$ cat src/rtl/mm_pkg.sv
// Shared types and sizing for the matrix-multiply datapath.
// The loader and the multiply core both import this package.
package mm_pkg;

    localparam int DATA_WIDTH    = 32;
    localparam int MAT_DIM_WIDTH = 6;
    localparam int MAT_DIM_SIZE  = 2**MAT_DIM_WIDTH;
    localparam int ADDR_WIDTH    = MAT_DIM_WIDTH*2;
    localparam int MAT_SIZE      = 2**ADDR_WIDTH;

    typedef logic [DATA_WIDTH-1:0] data_t;
    typedef logic [ADDR_WIDTH-1:0] addr_t;

    typedef enum logic [1:0] {
        S_LOAD_X = 2'd0,
        S_LOAD_Y = 2'd1,
        S_START  = 2'd2,
        S_WAIT   = 2'd3
    } state_t;

endpackage

$ cat src/rtl/mat_loader.sv
// Streams one X matrix then one Y matrix into their BRAMs, kicks the
// multiply core, and waits for it to finish before taking the next pair.
module mat_loader #(
    parameter int DATA_WIDTH    = mm_pkg::DATA_WIDTH,
    parameter int MAT_DIM_WIDTH = mm_pkg::MAT_DIM_WIDTH
) (
    input  logic                           clk,
    input  logic                           rst,
    input  logic                           in_valid,
    input  logic [DATA_WIDTH-1:0]          in_data,
    output logic                           in_ready,
    output logic                           x_we,
    output logic [MAT_DIM_WIDTH*2-1:0]     x_addr,
    output logic [DATA_WIDTH-1:0]          x_w_data,
    output logic                           y_we,
    output logic [MAT_DIM_WIDTH*2-1:0]     y_addr,
    output logic [DATA_WIDTH-1:0]          y_w_data,
    output logic                           mm_strt,
    input  logic                           mm_done,
    output logic                           busy,
    output logic [15:0]                    pair_cnt
);

    localparam int ADDR_WIDTH = MAT_DIM_WIDTH*2;
    localparam int MAT_SIZE   = 2**ADDR_WIDTH;

    import mm_pkg::*;

    localparam logic [ADDR_WIDTH-1:0] LAST_ADDR = ADDR_WIDTH'(MAT_SIZE-1);

    state_t                  r_state,    w_state;
    logic [ADDR_WIDTH-1:0]   r_cnt,      w_cnt;
    logic                    r_in_ready, w_in_ready;
    logic                    r_x_we,     w_x_we;
    logic [ADDR_WIDTH-1:0]   r_x_addr,   w_x_addr;
    logic [DATA_WIDTH-1:0]   r_x_w_data, w_x_w_data;
    logic                    r_y_we,     w_y_we;
    logic [ADDR_WIDTH-1:0]   r_y_addr,   w_y_addr;
    logic [DATA_WIDTH-1:0]   r_y_w_data, w_y_w_data;
    logic                    r_mm_strt,  w_mm_strt;
    logic                    r_busy,     w_busy;
    logic [15:0]             r_pair_cnt, w_pair_cnt;
    logic                    w_xfer;

    assign w_xfer   = in_valid && r_in_ready;

    assign in_ready = r_in_ready;
    assign x_we     = r_x_we;
    assign x_addr   = r_x_addr;
    assign x_w_data = r_x_w_data;
    assign y_we     = r_y_we;
    assign y_addr   = r_y_addr;
    assign y_w_data = r_y_w_data;
    assign mm_strt  = r_mm_strt;
    assign busy     = r_busy;
    assign pair_cnt = r_pair_cnt;

    always_comb begin
        w_state    = r_state;
        w_cnt      = r_cnt;
        w_in_ready = r_in_ready;
        w_x_we     = 1'b0;
        w_x_addr   = r_x_addr;
        w_x_w_data = '0;
        w_y_we     = 1'b0;
        w_y_addr   = r_y_addr;
        w_y_w_data = '0;
        w_mm_strt  = 1'b0;
        w_busy     = r_busy;
        w_pair_cnt = r_pair_cnt;

        case (r_state)
            S_LOAD_X: begin
                w_in_ready = 1'b1;
                if (w_xfer) begin
                    w_x_we     = 1'b1;
                    w_x_addr   = r_cnt;
                    w_x_w_data = in_data;
                    if (r_cnt == LAST_ADDR) begin
                        w_cnt   = '0;
                        w_state = S_LOAD_Y;
                    end else begin
                        w_cnt = r_cnt + 1'b1;
                    end
                end
            end
            S_LOAD_Y: begin
                w_in_ready = 1'b1;
                if (w_xfer) begin
                    w_y_we     = 1'b1;
                    w_y_addr   = r_cnt;
                    w_y_w_data = in_data;
                    if (r_cnt == LAST_ADDR) begin
                        // Stop accepting on the same edge the last Y word lands.
                        w_cnt      = '0;
                        w_in_ready = 1'b0;
                        w_state    = S_START;
                    end else begin
                        w_cnt = r_cnt + 1'b1;
                    end
                end
            end
            S_START: begin
                w_in_ready = 1'b0;
                w_mm_strt  = 1'b1;
                w_busy     = 1'b1;
                w_state    = S_WAIT;
            end
            S_WAIT: begin
                w_in_ready = 1'b0;
                // A done coincident with our own start pulse cannot belong to this pair.
                if (mm_done && !r_mm_strt) begin
                    w_busy     = 1'b0;
                    w_pair_cnt = r_pair_cnt + 16'd1;
                    w_in_ready = 1'b1;
                    w_state    = S_LOAD_X;
                end
            end
            default: begin
                w_state    = S_LOAD_X;
                w_cnt      = '0;
                w_in_ready = 1'b0;
                w_x_w_data = 'x;
                w_y_w_data = 'x;
            end
        endcase
    end

    always_ff @(posedge clk or negedge rst) begin
        if (!rst) begin
            r_state    <= S_LOAD_X;
            r_cnt      <= '0;
            r_in_ready <= 1'b0;
            r_x_we     <= 1'b0;
            r_x_addr   <= '0;
            r_x_w_data <= '0;
            r_y_we     <= 1'b0;
            r_y_addr   <= '0;
            r_y_w_data <= '0;
            r_mm_strt  <= 1'b0;
            r_busy     <= 1'b0;
            r_pair_cnt <= '0;
        end else begin
            r_state    <= w_state;
            r_cnt      <= w_cnt;
            r_in_ready <= w_in_ready;
            r_x_we     <= w_x_we;
            r_x_addr   <= w_x_addr;
            r_x_w_data <= w_x_w_data;
            r_y_we     <= w_y_we;
            r_y_addr   <= w_y_addr;
            r_y_w_data <= w_y_w_data;
            r_mm_strt  <= w_mm_strt;
            r_busy     <= w_busy;
            r_pair_cnt <= w_pair_cnt;
        end
    end

endmodule

$ cat config.mk
export PLATFORM = asap7
export DESIGN_NAME = mat_loader
export DESIGN_NICKNAME = d
export VERILOG_FILES = /design/src/rtl/mm_pkg.sv /design/src/rtl/mat_loader.sv
export SDC_FILE = /design/constraint.sdc
export NUM_CORES = 1
export LEC_CHECK = 0
export BUFFER_PORTS_ARGS = -buffer_cell BUFx2_ASAP7_75t_R
export CORE_MARGIN = 2
export CORE_UTILIZATION = 54
export CORNER = BC
export DETAILED_ROUTE_END_ITERATION = 12
export GPL_TIMING_DRIVEN = 0
export PLACE_DENSITY = 0.81
export SYNTH_ARGS = -nofsm -noshare
export SYNTH_HDL_FRONTEND = slang
export SYNTH_SLANG_ARGS = --single-unit
$ cat constraint.sdc
# times in ps, capacitances in fF
create_clock -name clk -period 220 [get_ports clk]
set_input_delay 0 -clock clk [delete_from_list [all_inputs] [get_ports clk]]
set_output_delay 0 -clock clk [all_outputs]
set_load 2 [all_outputs]
# ---- Word level (Yosys, flattened, before mapping)
# Cells that the tools add are included.
dict set report totals {
  register_bits 123
  input_bits 36
  out_inout_bits 109
  wordCells 55
}
dict set report op_classes {
  n_addsub 2
  n_eq_ne 9
  mux 20
  n_reduce_logical 12
}
# operator count
set op_table {}
lappend op_table {{32-bit two-way mux} 3}
lappend op_table {{16-bit by 1-bit adder with 16-bit output, second input constant} 1}
lappend op_table {{12-bit by 1-bit adder with 12-bit output, second input constant} 1}
lappend op_table {{12-bit == test, second input constant} 1}
lappend op_table {{12-bit two-way mux} 1}
lappend op_table {{2-bit two-way mux} 5}
lappend op_table {{2-bit != test, second input constant} 5}
lappend op_table {{2-bit AND reduction} 5}
lappend op_table {{1-bit two-way mux} 8}
lappend op_table {{2-bit one-hot mux with 4 select lines} 1}
lappend op_table {{5-bit AND reduction} 1}
lappend op_table {{2-bit == test, second input constant} 2}
lappend op_table {{1-bit one-hot mux with 4 select lines} 1}
lappend op_table {{2-bit by 1-bit == test with 1-bit output, second input constant} 1}
lappend op_table {{1-bit logical AND} 2}
lappend op_table {{2-bit zero test} 1}
lappend op_table {{1-bit one-hot mux with 2 select lines} 1}
lappend op_table {{2-bit nonzero test} 1}
lappend op_table {{2-bit OR reduction} 1}
lappend op_table {{1-bit zero test} 1}

# ---- Depth between registers and ports, before layout
# Gate-level depths: netlist (run 1).
dict set report depth {
  depth_word 4
  mapped_depth 6
  ltp_nobuf 4
}

# ---- Worst setup path after synthesis (run 1)
# No wires, ideal clock.
dict set report synth_timing {
  path_kind {register -> register}
  start {register r_cnt[1]}
  end {register r_cnt[10]}
  setup_ps 14.7
  arrival_ps 185.2
  t_required_ps 205.3
  path_slack_ps 20.1
  stages_incl_launch_ff 6
  path_buffers 1
  synth_period_minus_slack_ps 199.9
  path_cell_list {DFFASRHQNx1 -> OR4x1 -> OR4x1 -> BUFx3 -> OR4x1 -> XOR2x2}
}
dict set report synth_between {
  elab_chain_len 2
  elab_cells_between_ends 3
  cone_classes {add/sub (1); eq/ne (1); mux (1)}
}
# item line_no
set synth_lines {}
lappend synth_lines {{start, declared} mat_loader.sv:32} ;# logic [ADDR_WIDTH-1:0] r_cnt, w_cnt;
lappend synth_lines {{start signal, assigned} mat_loader.sv:145} ;# r_cnt <= w_cnt;
lappend synth_lines {{12-bit by 1-bit adder with 12-bit output or 12-bit == test (tied branches)} -}
lappend synth_lines {{12-bit two-way mux *} {mat_loader.sv:79, mat_loader.sv:93}}
# Mark *: on every way between the ends. The rest lies on a longest branch, timed or not.
# A chain may end at the register's enable or synchronous reset.

# ---- Worst setup path in the final report (run 1)
dict set report layout_timing {
  start {register r_cnt[1]}
  end {register r_cnt[7]}
}
# Same word-level chain as after synthesis.

==> metrics.txt, run 1 <==
# TYPE chip_impl_metric gauge
chip_impl_info{name="run_status",value="completed"} 1
chip_impl_metric{name="synth-seq-cells",unit=""} 123
chip_impl_info{name="mostFrequentLayoutCell",value="BUFx2"} 1
chip_impl_metric{name="grt_first_pass_wirelength",unit="um"} 3060
chip_impl_metric{name="post_drt_wl_per_cell",unit="um"} 2.05
chip_impl_metric{name="syn_to_final_growth",unit="%"} 53.4
chip_impl_metric{name="critical_path_fanouts_max",unit=""} 8
chip_impl_metric{name="worst-path-buf-inv",unit=""} 1
chip_impl_metric{name="floorplan.initialDensity",unit=""} 0.559
chip_impl_metric{name="place.detailed.instances",unit=""} 806
chip_impl_info{name="timing.hold.worst_endpoint",value="x_w_data[24]"} 1
chip_impl_metric{name="postLayoutCellArea",unit="um^2"} 112
chip_impl_info{name="reg_to_reg_critical_path_startpoint",value="r_cnt[1]"} 1
chip_impl_metric{name="clock_power_share",unit=""} 0.357
chip_impl_info{name="cpLargestDelayFamily",value="simple AND/OR/NAND/NOR gates"} 1
chip_impl_info{name="layout_common_cells",value="367 x BUFx2, 123 x DFFASRHQNx1, 123 x TIEHIx1"} 1
chip_impl_metric{name="final_cell_count_without_fillers",unit=""} 1045
chip_impl_metric{name="multi_input_area",unit="um^2"} 20.0
chip_impl_metric{name="count_of_vias_placed_by_the_detailed_router",unit=""} 6093
chip_impl_metric{name="max-slew-margin-rel",unit=""} 0.309
chip_impl_metric{name="switchingPower",unit="uW"} 833
chip_impl_info{name="startpoint_type",value="flip-flop"} 1
chip_impl_metric{name="power.sequential.fraction",unit=""} 0.348
chip_impl_metric{name="post_synth_xor_area_fraction",unit=""} 0.0497
chip_impl_metric{name="numClockSinks",unit=""} 123
chip_impl_metric{name="fin_skew",unit="ps"} 4.31
chip_impl_metric{name="power.static_leakage",unit="uW"} 0.0567
chip_impl_info{name="crit-reg2reg-capture",value="r_cnt[7]"} 1
chip_impl_info{name="path_cells",value="OR4x1 -> OR4x1 -> BUFx3 -> OR4x1 -> XOR2x2"} 1
chip_impl_metric{name="gpl.final_weighted_congestion",unit=""} 0.537
chip_impl_metric{name="gr-total-overflow",unit=""} 0
chip_impl_metric{name="post_drt_via_cell_ratio",unit=""} 5.83
chip_impl_metric{name="finalNetCount",unit=""} 984
chip_impl_metric{name="fmax",unit="GHz"} 4.64
chip_impl_metric{name="power.switching_fraction",unit=""} 0.318
chip_impl_metric{name="floorplan_die_width",unit="um"} 15.6
chip_impl_info{name="startpoint",value="r_cnt[1]"} 1
chip_impl_metric{name="syn-cell-area",unit="um^2"} 73.3
chip_impl_metric{name="cts_max_path_buffers",unit=""} 2
chip_impl_info{name="criticalPathCategory",value="flip-flop to flip-flop"} 1
chip_impl_metric{name="synth.lib_cells_used.distinct",unit=""} 24
chip_impl_metric{name="final_critical_path_setup_slack",unit="ps"} 4.33
chip_impl_metric{name="cellInternalPower",unit="uW"} 1780
chip_impl_metric{name="drt_wl_total",unit="um"} 2140
chip_impl_metric{name="delay_of_the_slowest_cell_on_the_worst_path",unit="ps"} 58
chip_impl_metric{name="grt_start_max_net_pins",unit=""} 63
chip_impl_metric{name="worst-r2r-setup-slack",unit="ps"} 4
chip_impl_metric{name="hold_vio_cnt_final",unit=""} 0
chip_impl_metric{name="final_max_slew_viol_count",unit=""} 0
chip_impl_metric{name="insertion_delay",unit="ps"} 62
chip_impl_info{name="cts.root.buffer_cell",value="BUFx4"} 1
chip_impl_info{name="rsz0062_at_grt",value="no"} 1
chip_impl_metric{name="vdd.ir_drop.worst",unit="mV"} 11.8
chip_impl_metric{name="data_arrival_time_of_the_worst_path",unit="ps"} 261
chip_impl_info{name="critical-path-top-cell-by-count",value="OR4x1"} 1
chip_impl_metric{name="detailed_place_hpwl",unit="um"} 1150
chip_impl_metric{name="critPathRequiredTime",unit="ps"} 265
chip_impl_info{name="cp_slowest_cell",value="DFFASRHQNx1"} 1
chip_impl_metric{name="drt_first_iter_violations",unit=""} 152
chip_impl_metric{name="ios",unit=""} 145
chip_impl_metric{name="floorplan_core_area",unit="um^2"} 131
chip_impl_metric{name="number_of_global_route_vias_before_repair",unit=""} 5722
chip_impl_metric{name="drc_errors",unit=""} 0
chip_impl_metric{name="row_count",unit=""} 42
chip_impl_metric{name="tightest_slew",unit="ps"} 221
chip_impl_metric{name="total_negative_slack_for_setup_checks",unit="ps"} 0
chip_impl_metric{name="setup_viol",unit=""} 0
chip_impl_metric{name="pwr_density_cell",unit="nW/um^2"} 23300
chip_impl_metric{name="synth-seq-area-share",unit=""} 0.636
chip_impl_metric{name="fp.dieArea",unit="um^2"} 245
chip_impl_metric{name="layout.core_utilization",unit=""} 0.858
chip_impl_metric{name="filler_cell_count",unit=""} 448
chip_impl_metric{name="synth_adder_area_share",unit=""} 0
chip_impl_metric{name="drt_pass1_iterations",unit=""} 3
chip_impl_metric{name="place.port_buffers",unit=""} 144
chip_impl_metric{name="seq_area",unit="um^2"} 46.6
chip_impl_info{name="tritoncts",value="done"} 1
chip_impl_metric{name="share_of_the_synthesized_area_in_compound_gates_ao_oa_aoi_oai",unit=""} 0.0559
chip_impl_metric{name="drv_cap",unit=""} 0
chip_impl_metric{name="cts_inserted_buffers",unit=""} 17
chip_impl_info{name="hold_class",value="input port to flip-flop"} 1
chip_impl_metric{name="diodes",unit=""} 0
chip_impl_metric{name="fin_crit_sh",unit=""} 0.980
chip_impl_metric{name="synthesis.instances",unit=""} 454
chip_impl_metric{name="grt.total_usage",unit=""} 0.100
chip_impl_metric{name="hold_path_depth",unit=""} 6
chip_impl_metric{name="detailed_place.area",unit="um^2"} 92.2
chip_impl_metric{name="htree_levels",unit=""} 4
chip_impl_metric{name="syn-mean-instance-area",unit="um^2"} 0.161
chip_impl_metric{name="antenna_violating_nets_post_route",unit=""} 0
chip_impl_metric{name="pre_cts_slack",unit="ps"} 11.0
chip_impl_metric{name="timing.reg2reg.worst_path_depth",unit=""} 5
chip_impl_metric{name="drive_gt1_frac",unit=""} 0.541
chip_impl_metric{name="die_y",unit="um"} 15.6
chip_impl_metric{name="synth-warning-count",unit=""} 1
chip_impl_metric{name="post_synth_and_or_nand_nor_area_fraction",unit=""} 0.167
chip_impl_info{name="combinational_family_with_the_most_area_after_synthesis",value="simple AND/OR/NAND/NOR gates"} 1
chip_impl_metric{name="final_period_minus_worst_setup_slack",unit="ps"} 216
chip_impl_info{name="setup.worst_path.end_class",value="flip-flop"} 1
chip_impl_metric{name="clock_pin_transition_on_the_worst_setup_and_hold_timing_paths",unit="ps"} 13
chip_impl_metric{name="combPwrFrac",unit=""} 0.295
chip_impl_info{name="holdCritStartpoint",value="in_data[24]"} 1
==> worst max-delay path by stage <==
| stage | to | slack (ps) | cells past startpoint |
|---|---|---|---|
| 3_3_place_gp | r_cnt[7] | 12 | 5 |
| 5_1_grt | r_cnt[7] | 2 | 5 |
| 4_1_cts | r_cnt[7] | 8 | 5 |
| 6_report | r_cnt[7] | 4 | 5 |
| 2_1_floorplan | r_cnt[10] | 20 | 5 |
| 3_5_place_dp | r_cnt[10] | 11 | 5 |
==> synth_stat cells, drive strengths merged <==
master       n  share of area
XOR2         4         0.0088
OR5          3         0.0048
AND4         2         0.0028
AO21         1         0.0012
AO31         1         0.0032
NOR2         4         0.0048
OR3          9          0.011
OR2          3         0.0036
OAI21        4         0.0064
AND2        68          0.081
NAND2       25          0.030
OA21        29          0.040
AND3         2         0.0024
NOR3         1         0.0022
AOI21        3         0.0048
OR4         18          0.025
TIEHI        1        0.00060
BUF         20          0.021
INV        115          0.069
XNOR2       18          0.041
DFFASRHQN  123           0.64
==> power groups by stage <==
stage               sequential, uW  combinational [uW]  clock [uW]
CTS                            905                 737         925
global placement               918                 651           0
floorplan                      908                 466           0
global route                   916                 807         964
detailed placement             918                 663           0
finish                         910                 773         933
==> sequential cells by signal (all words and copies together) (netlist names) <==
signal / flops
busy: 1
in_ready: 1
mm_strt: 1
pair_cnt: 16
r_cnt: 12
r_state: 2
x_addr: 12
x_w_data: 32
x_we: 1
y_addr: 12
y_w_data: 32
y_we: 1
==> layout make-up <==
cell class / instances / area share
Clock inverter: 9 / 0.00649
Inverter: 115 / 0.0447
Clock buffer: 23 / 0.0389
Multi-Input combinational cell: 195 / 0.178
Timing Repair Buffer: 353 / 0.233
Tap cell: 84 / 0.0218
Tie cell: 123 / 0.0479
Buffer: 20 / 0.0140
Sequential cell: 123 / 0.415
==> worst min-delay path, cell delays in order <==
cell and delay [ps]:
BUFx2 11, BUFx2 12, BUFx2 12, BUFx2 12, BUFx2 13, AND2x2 14
==> metal layers <==
metal	up-vias	routed length, um	track usage
M7	-	0	0
M6	0	0	0
M5	0	106	0.0418
M4	97	230	0.0299
M3	551	1150	0.228
M2	3253	650	0.185
M1	2192	-	-
==> logic make-up after synthesis <==
family	Yosys count
buffers and inverters	135
DFF	123
other	1
AOI/OAI and AO/OA	38
xor gates and xnor gates	22
and+or+nand+nor	135
==> repair_timing <==
action	in CTS	in global routing
endpoints found under the hold margin	215	45
resized for setup	0	0
hold buffers	168	39
setup buffers	0	0
==> metrics by stage <==
step	hold WS (ps)	total power, uW
6_report	1.85	2620
3_5_place_dp	15.6	1580
2_1_floorplan	-16.9	1370
4_1_cts	-48.3	2570
3_3_place_gp	15.3	1570
5_1_grt	-0.115	2690
Power figures use the tool's default switching activity.
==> inputs of run 2 (changes only) <==
- BUFFER_PORTS_ARGS: -buffer_cell BUFx2_ASAP7_75t_R -> -buffer_cell BUFx4_ASAP7_75t_R
==> run 2 against run 1 <==
The run now ends with negative hold slack unresolved. Via count is 5.3% lower. Critical path depth unchanged. Final area rose by 1.2%. First-iteration DRC count down 5.9%. Clock power increased by 7%. Total power up 4.4%. Fmax rose by 0.50%. Worst setup slack improved by 1.1 ps. Clock skew decreased by 0.90 ps.
==> metrics.txt, run 2 (same netlist as run 1, synthesis figures left out) <==
# TYPE chip_impl_metric gauge
chip_impl_metric{name="floorplan_core_area",unit="um^2"} 131
chip_impl_metric{name="gpl.final_weighted_congestion",unit=""} 0.532
chip_impl_metric{name="count_of_vias_placed_by_the_detailed_router",unit=""} 5771
chip_impl_metric{name="row_count",unit=""} 42
chip_impl_metric{name="drc_errors",unit=""} 0
chip_impl_info{name="tritoncts",value="done"} 1
chip_impl_metric{name="cts_inserted_buffers",unit=""} 17
chip_impl_metric{name="post_drt_wl_per_cell",unit="um"} 1.92
chip_impl_metric{name="drt_pass1_iterations",unit=""} 4
chip_impl_metric{name="fin_crit_sh",unit=""} 0.975
chip_impl_info{name="mostFrequentLayoutCell",value="BUFx2"} 1
chip_impl_metric{name="max-slew-margin-rel",unit=""} 0.0197
chip_impl_metric{name="cts_setup_buffers",unit=""} 0
chip_impl_metric{name="gr-total-overflow",unit=""} 0
chip_impl_info{name="criticalPathCategory",value="flip-flop to flip-flop"} 1
chip_impl_metric{name="diodes",unit=""} 0
chip_impl_metric{name="tightest_slew",unit="ps"} 314
chip_impl_metric{name="vdd.ir_drop.worst",unit="mV"} 11.4
chip_impl_metric{name="drv_cap",unit=""} 0
chip_impl_metric{name="setup_viol",unit=""} 0
chip_impl_metric{name="insertion_delay",unit="ps"} 61
chip_impl_metric{name="place.port_buffers",unit=""} 144
chip_impl_metric{name="ctsResizeCount",unit=""} 0
chip_impl_metric{name="grt_util_m3",unit=""} 0.222
chip_impl_metric{name="holdWs",unit="ps"} -0.158
chip_impl_info{name="setup.worst_path.end_class",value="flip-flop"} 1
chip_impl_metric{name="post_drt_via_cell_ratio",unit=""} 5.74
chip_impl_metric{name="drt_wl_total",unit="um"} 1930
chip_impl_metric{name="grt.total_usage",unit=""} 0.0982
chip_impl_metric{name="ios",unit=""} 145
chip_impl_metric{name="cts_max_path_buffers",unit=""} 2
chip_impl_info{name="cts.root.buffer_cell",value="BUFx4"} 1
chip_impl_metric{name="number_of_global_route_vias_before_repair",unit=""} 5775
chip_impl_metric{name="grt_first_pass_wirelength",unit="um"} 3040
chip_impl_metric{name="final_max_slew_viol_count",unit=""} 0
chip_impl_info{name="hold_class",value="input port to asynchronous set/reset pin"} 1
chip_impl_info{name="startpoint_type",value="flip-flop"} 1
chip_impl_info{name="grt.busiest_layer",value="M3"} 1
chip_impl_info{name="path_cells",value="OR4x1 -> OR4x1 -> BUFx3 -> OR4x1 -> XOR2x2"} 1
chip_impl_info{name="violations_in_the_final_reports",value="negative hold slack"} 1
chip_impl_metric{name="antenna_violating_nets_post_route",unit=""} 0
chip_impl_metric{name="fin_skew",unit="ps"} 3.41
chip_impl_metric{name="globalRoutem2Util",unit=""} 0.187
chip_impl_metric{name="final_cell_count_without_fillers",unit=""} 1006
chip_impl_metric{name="die_y",unit="um"} 15.6
chip_impl_metric{name="data_arrival_time_of_the_worst_path",unit="ps"} 260
chip_impl_metric{name="numClockSinks",unit=""} 123
chip_impl_metric{name="delay_of_the_slowest_cell_on_the_worst_path",unit="ps"} 57
chip_impl_metric{name="pwr_density_cell",unit="nW/um^2"} 24000
chip_impl_metric{name="fmax",unit="GHz"} 4.66
chip_impl_metric{name="final_period_minus_worst_setup_slack",unit="ps"} 215
chip_impl_metric{name="critical_path_fanouts_max",unit=""} 8
chip_impl_metric{name="floorplan_die_width",unit="um"} 15.6
chip_impl_metric{name="clock_pin_transition_on_the_worst_setup_and_hold_timing_paths",unit="ps"} 10
chip_impl_metric{name="hold_vio_cnt_final",unit=""} 2
chip_impl_info{name="cp_slowest_cell",value="DFFASRHQNx1"} 1
chip_impl_metric{name="critPathRequiredTime",unit="ps"} 265
chip_impl_info{name="rsz0062_at_grt",value="no"} 1
chip_impl_info{name="layout_common_cells",value="190 x BUFx2, 145 x BUFx4, 123 x DFFASRHQNx1, 123 x TIEHIx1, 115 x INVx1"} 1
chip_impl_info{name="startpoint",value="r_cnt[1]"} 1
chip_impl_info{name="critical-path-top-cell-by-count",value="OR4x1"} 1
chip_impl_metric{name="detailed_place_hpwl",unit="um"} 1160
chip_impl_metric{name="power.static_leakage",unit="uW"} 0.0600
chip_impl_metric{name="floorplan.initialDensity",unit=""} 0.559
chip_impl_metric{name="finalNetCount",unit=""} 945
chip_impl_metric{name="drt_first_iter_violations",unit=""} 143
chip_impl_metric{name="drive_gt1_frac",unit=""} 0.522
chip_impl_metric{name="total_negative_slack_for_setup_checks",unit="ps"} 0
chip_impl_info{name="run_status",value="complete, but fails checks"} 1
chip_impl_info{name="reg_to_reg_critical_path_startpoint",value="r_cnt[1]"} 1
chip_impl_metric{name="syn_to_final_growth",unit="%"} 55.2
chip_impl_metric{name="use_m4",unit=""} 0.0315
chip_impl_metric{name="place.detailed.instances",unit=""} 804
chip_impl_metric{name="fp.dieArea",unit="um^2"} 245
chip_impl_metric{name="grt_start_max_net_pins",unit=""} 119
chip_impl_metric{name="htree_levels",unit=""} 4
[run 2: worst paths after layout]
kind,slack [ps],to,cells past startpoint
setup / recovery,5,r_cnt[7],5
hold / removal,-0.2,pair_cnt[13],4
setup reg to reg,5,r_cnt[7],5
hold reg to reg,43,pair_cnt[15],2
max in group asynchronous,129,y_w_data[8],4
min in group clk,6,y_w_data[31],6
[run 2: worst max-delay path: cells and delay by family (launching register included)]
family	cells	cell delay (ps)
and+or+nand+nor	3	96
DFF	1	57
xor gates and xnor gates	1	25
buffers and inverters	1	19
[run 2: cell type report]
class | instances | area (um^2)
timing repair buffer | 314 | 27.1
buffer | 20 | 1.57
fill | 471 | 17.3
clock buffer | 29 | 5.35
tie | 123 | 5.38
sequential | 123 | 46.6
tap | 84 | 2.45
clock inverter | 3 | 0.219
multi-input combinational | 195 | 20.0
inverter | 115 | 5.03
[run 2: repair_timing]
action | in CTS | in global routing
endpoints found under the setup margin | 0 | 0
hold buffers | 168 | 2
hold endpoints to repair | 206 | 41
[run 2: stage by stage]
step           total power [uW]  setup WS, ps  cell area [um^2]  hold WS, ps  utilization
3_3_place_gp               1640          12.0              95.8         20.6        0.731
2_1_floorplan              1370          20.1              78.6        -16.9            -
5_1_grt                    2810          3.37               114         3.22        0.868
3_5_place_dp               1660          10.1              95.8         20.6        0.731
4_1_cts                    2730          8.34               114        -2.92        0.867
6_report                   2730          5.41               114       -0.158        0.868
[run 2: power breakdown]
group	internal (uW)	switching, uW	leakage (uW)	total (uW)
registers	826	83.4	0.0134	910
clock network	670	333	0.00513	1000
logic	451	368	0.0415	818
total	1950	784	0.0600	2730
[run 2: metal layers]
layer / wire (um) / part of all wire
M2: 607 / 0.31
M3: 1040 / 0.54
M4: 194 / 0.10
M5: 88 / 0.046
M6: 0 / 0
M7: 0 / 0
==> inputs of run 3 (changes only) <==
- clock period: 220 -> 200 ps (I/O delays scaled with it)
==> run 3 against run 2 <==
The run ends with negative hold slack, max-slew violations unresolved. Non-clock buffer count up 1. Utilization up 0.31 points. Worst setup slack worse by 2.2 ps. Fmax up 9.1%.
==> metrics.txt, run 3 (same netlist as run 1, synthesis figures left out) <==
# TYPE chip_impl_metric gauge
chip_impl_info{name="cts.root.buffer_cell",value="BUFx4"} 1
chip_impl_metric{name="multi_input_area",unit="um^2"} 20.1
chip_impl_metric{name="floorplan_die_width",unit="um"} 15.6
chip_impl_metric{name="count_of_vias_placed_by_the_detailed_router",unit=""} 5780
chip_impl_metric{name="fin_crit_sh",unit=""} 0.984
chip_impl_metric{name="final_period_minus_worst_setup_slack",unit="ps"} 197
chip_impl_metric{name="critical_path_fanouts_max",unit=""} 7
chip_impl_metric{name="syn_to_final_growth",unit="%"} 55.7
chip_impl_metric{name="htree_levels",unit=""} 4
chip_impl_metric{name="overall_power_of_the_completed_layout",unit="uW"} 3030
chip_impl_metric{name="drt_wl_total",unit="um"} 1920
chip_impl_metric{name="post_drt_wl_per_cell",unit="um"} 1.91
chip_impl_metric{name="gr-total-overflow",unit=""} 0
chip_impl_metric{name="worst-r2r-setup-slack",unit="ps"} 3
chip_impl_metric{name="drc_errors",unit=""} 0
chip_impl_metric{name="seq_area",unit="um^2"} 46.6
chip_impl_metric{name="detailed_place.area",unit="um^2"} 95.8
chip_impl_metric{name="grt_first_pass_wirelength",unit="um"} 3020
chip_impl_metric{name="cts_inserted_buffers",unit=""} 17
chip_impl_metric{name="timing.reg2reg.worst_path_depth",unit=""} 6
chip_impl_metric{name="row_count",unit=""} 42
chip_impl_info{name="setup.worst_path.end_class",value="flip-flop"} 1
chip_impl_metric{name="grt.total_usage",unit=""} 0.0975
chip_impl_metric{name="data_arrival_time_of_the_worst_path",unit="ps"} 242
chip_impl_metric{name="tightest_slew",unit="ps"} 374
chip_impl_metric{name="insertion_delay",unit="ps"} 60
chip_impl_metric{name="power.static_leakage",unit="uW"} 0.0606
chip_impl_metric{name="post_drt_via_cell_ratio",unit=""} 5.74
chip_impl_metric{name="holdWs",unit="ps"} -18.8
chip_impl_metric{name="pwr_density_cell",unit="nW/um^2"} 26600
chip_impl_metric{name="drv_cap",unit=""} 0
chip_impl_metric{name="gpl.final_weighted_congestion",unit=""} 0.532
chip_impl_metric{name="floorplan.initialDensity",unit=""} 0.559
chip_impl_info{name="mostFrequentLayoutCell",value="BUFx2"} 1
chip_impl_info{name="run_status",value="complete, but fails checks"} 1
chip_impl_metric{name="place.detailed.instances",unit=""} 804
chip_impl_metric{name="number_of_global_route_vias_before_repair",unit=""} 5792
chip_impl_metric{name="fp.dieArea",unit="um^2"} 245
chip_impl_metric{name="cts_max_path_buffers",unit=""} 2
chip_impl_metric{name="setup_viol",unit=""} 0
chip_impl_metric{name="antenna_violating_nets_post_route",unit=""} 0
chip_impl_metric{name="finalNetCount",unit=""} 946
chip_impl_metric{name="diodes",unit=""} 0
chip_impl_metric{name="vdd.ir_drop.worst",unit="mV"} 12.8
chip_impl_metric{name="critPathRequiredTime",unit="ps"} 246
chip_impl_metric{name="hold_vio_cnt_final",unit=""} 7
chip_impl_metric{name="drt_first_iter_violations",unit=""} 122
chip_impl_metric{name="drive_gt1_frac",unit=""} 0.524
chip_impl_metric{name="detailed_place_hpwl",unit="um"} 1160
chip_impl_metric{name="max-slew-margin-rel",unit=""} -0.170
chip_impl_metric{name="die_y",unit="um"} 15.6
chip_impl_info{name="hold_class",value="input port to asynchronous set/reset pin"} 1
chip_impl_metric{name="fin_skew",unit="ps"} 3.26
chip_impl_metric{name="grt_start_max_net_pins",unit=""} 119
chip_impl_info{name="startpoint_type",value="flip-flop"} 1
chip_impl_info{name="reg_to_reg_critical_path_startpoint",value="r_cnt[4]"} 1
chip_impl_info{name="tritoncts",value="done"} 1
chip_impl_metric{name="numClockSinks",unit=""} 123
chip_impl_metric{name="postLayoutCellArea",unit="um^2"} 114
chip_impl_metric{name="final_max_slew_viol_count",unit=""} 87
chip_impl_metric{name="drt_pass1_iterations",unit=""} 3
chip_impl_metric{name="floorplan_core_area",unit="um^2"} 131
chip_impl_info{name="layout_common_cells",value="184 x BUFx2, 145 x BUFx4, 123 x DFFASRHQNx1, 123 x TIEHIx1, 115 x INVx1"} 1
chip_impl_info{name="startpoint",value="r_cnt[4]"} 1
chip_impl_info{name="violations_in_the_final_reports",value="negative hold slack, max-slew violations"} 1
chip_impl_metric{name="ios",unit=""} 145
chip_impl_metric{name="fmax",unit="GHz"} 5.08
chip_impl_metric{name="clock_pin_transition_on_the_worst_setup_and_hold_timing_paths",unit="ps"} 10
chip_impl_info{name="crit-reg2reg-capture",value="r_state[0]"} 1
chip_impl_info{name="criticalPathCategory",value="flip-flop to flip-flop"} 1
chip_impl_metric{name="place.port_buffers",unit=""} 144
chip_impl_metric{name="final_cell_count_without_fillers",unit=""} 1007
chip_impl_metric{name="filler_cell_count",unit=""} 459
==> run 3: cell count changes in the layout (fill, tap and decap cells not counted) <==
cell	change
BUFx3	+5
NOR3x2	+1
BUFx2	-6
BUFx6f	+1
AND4x1	-1
BUFx4f	+1
AND4x2	+1
NOR3x1	-1
==> run 3: area by class of cell <==
class | instances | area share
Buffer | 19 | 0.0134
Clock buffer | 29 | 0.0469
Clock inverter | 3 | 0.00192
Inverter | 115 | 0.0441
Multi-Input combinational cell | 195 | 0.177
Sequential cell | 123 | 0.409
Tap cell | 84 | 0.0215
Tie cell | 123 | 0.0471
Timing Repair Buffer | 316 | 0.240
==> run 3: where the power goes <==
| part | switching [uW] | total, uW | internal [uW] |
|---|---|---|---|
| clock network | 366 | 1100 | 737 |
| logic | 425 | 938 | 513 |
| registers | 79.9 | 990 | 910 |
| total | 871 | 3030 | 2160 |
==> run 3: through the flow <==
stage / utilization / worst slack, ps / TNS [ps] / hold slack [ps]
after global routing: 0.871 / -0.308 / -0.354 / 0.312
final: 0.871 / 3.22 / 0 / -18.8
after detailed placement: 0.731 / -9.87 / -26.8 / 20.6
after floorplan: - / 0.0997 / 0 / -16.9
after global placement: 0.731 / -7.96 / -19.1 / 20.6
after CTS: 0.869 / 0.192 / 0 / 2.56
==> run 3: routing by layer <==
| layer | vias to the layer above | wire length (um) | track usage |
|---|---|---|---|
| M4 | 91 | 184 | 0.0308 |
| M6 | 0 | 0 | 0 |
| M5 | 0 | 83 | 0.0355 |
| M3 | 402 | 1070 | 0.225 |
| M2 | 3172 | 586 | 0.180 |
| M7 | - | 0 | 0 |
| M1 | 2115 | - | - |
==> run 3: worst max path at each step <==
stage,cells after the start,to
2_1_floorplan,5,r_cnt[10]
3_3_place_gp,5,r_cnt[7]
3_5_place_dp,5,r_cnt[7]
4_1_cts,7,r_cnt[6]
5_1_grt,5,pair_cnt[13]
6_report,6,r_state[0]
==> run 3: repair_timing <==
action,in CTS,in global routing
setup buffers,6,1
hold buffers,165,0
endpoints found under the setup margin,3,34
pin swaps,3,3
resized for setup,0,5
cloned,0,0
endpoints found under the hold margin,205,0
==> run 3: worst max-delay path: stages, from the launching register on <==
cell	delay, ps
DFFASRHQNx1	38
BUFx2	26
OR4x1	38
OR4x1	36
OAI21x1	14
AO31x2	16
BUFx2	12
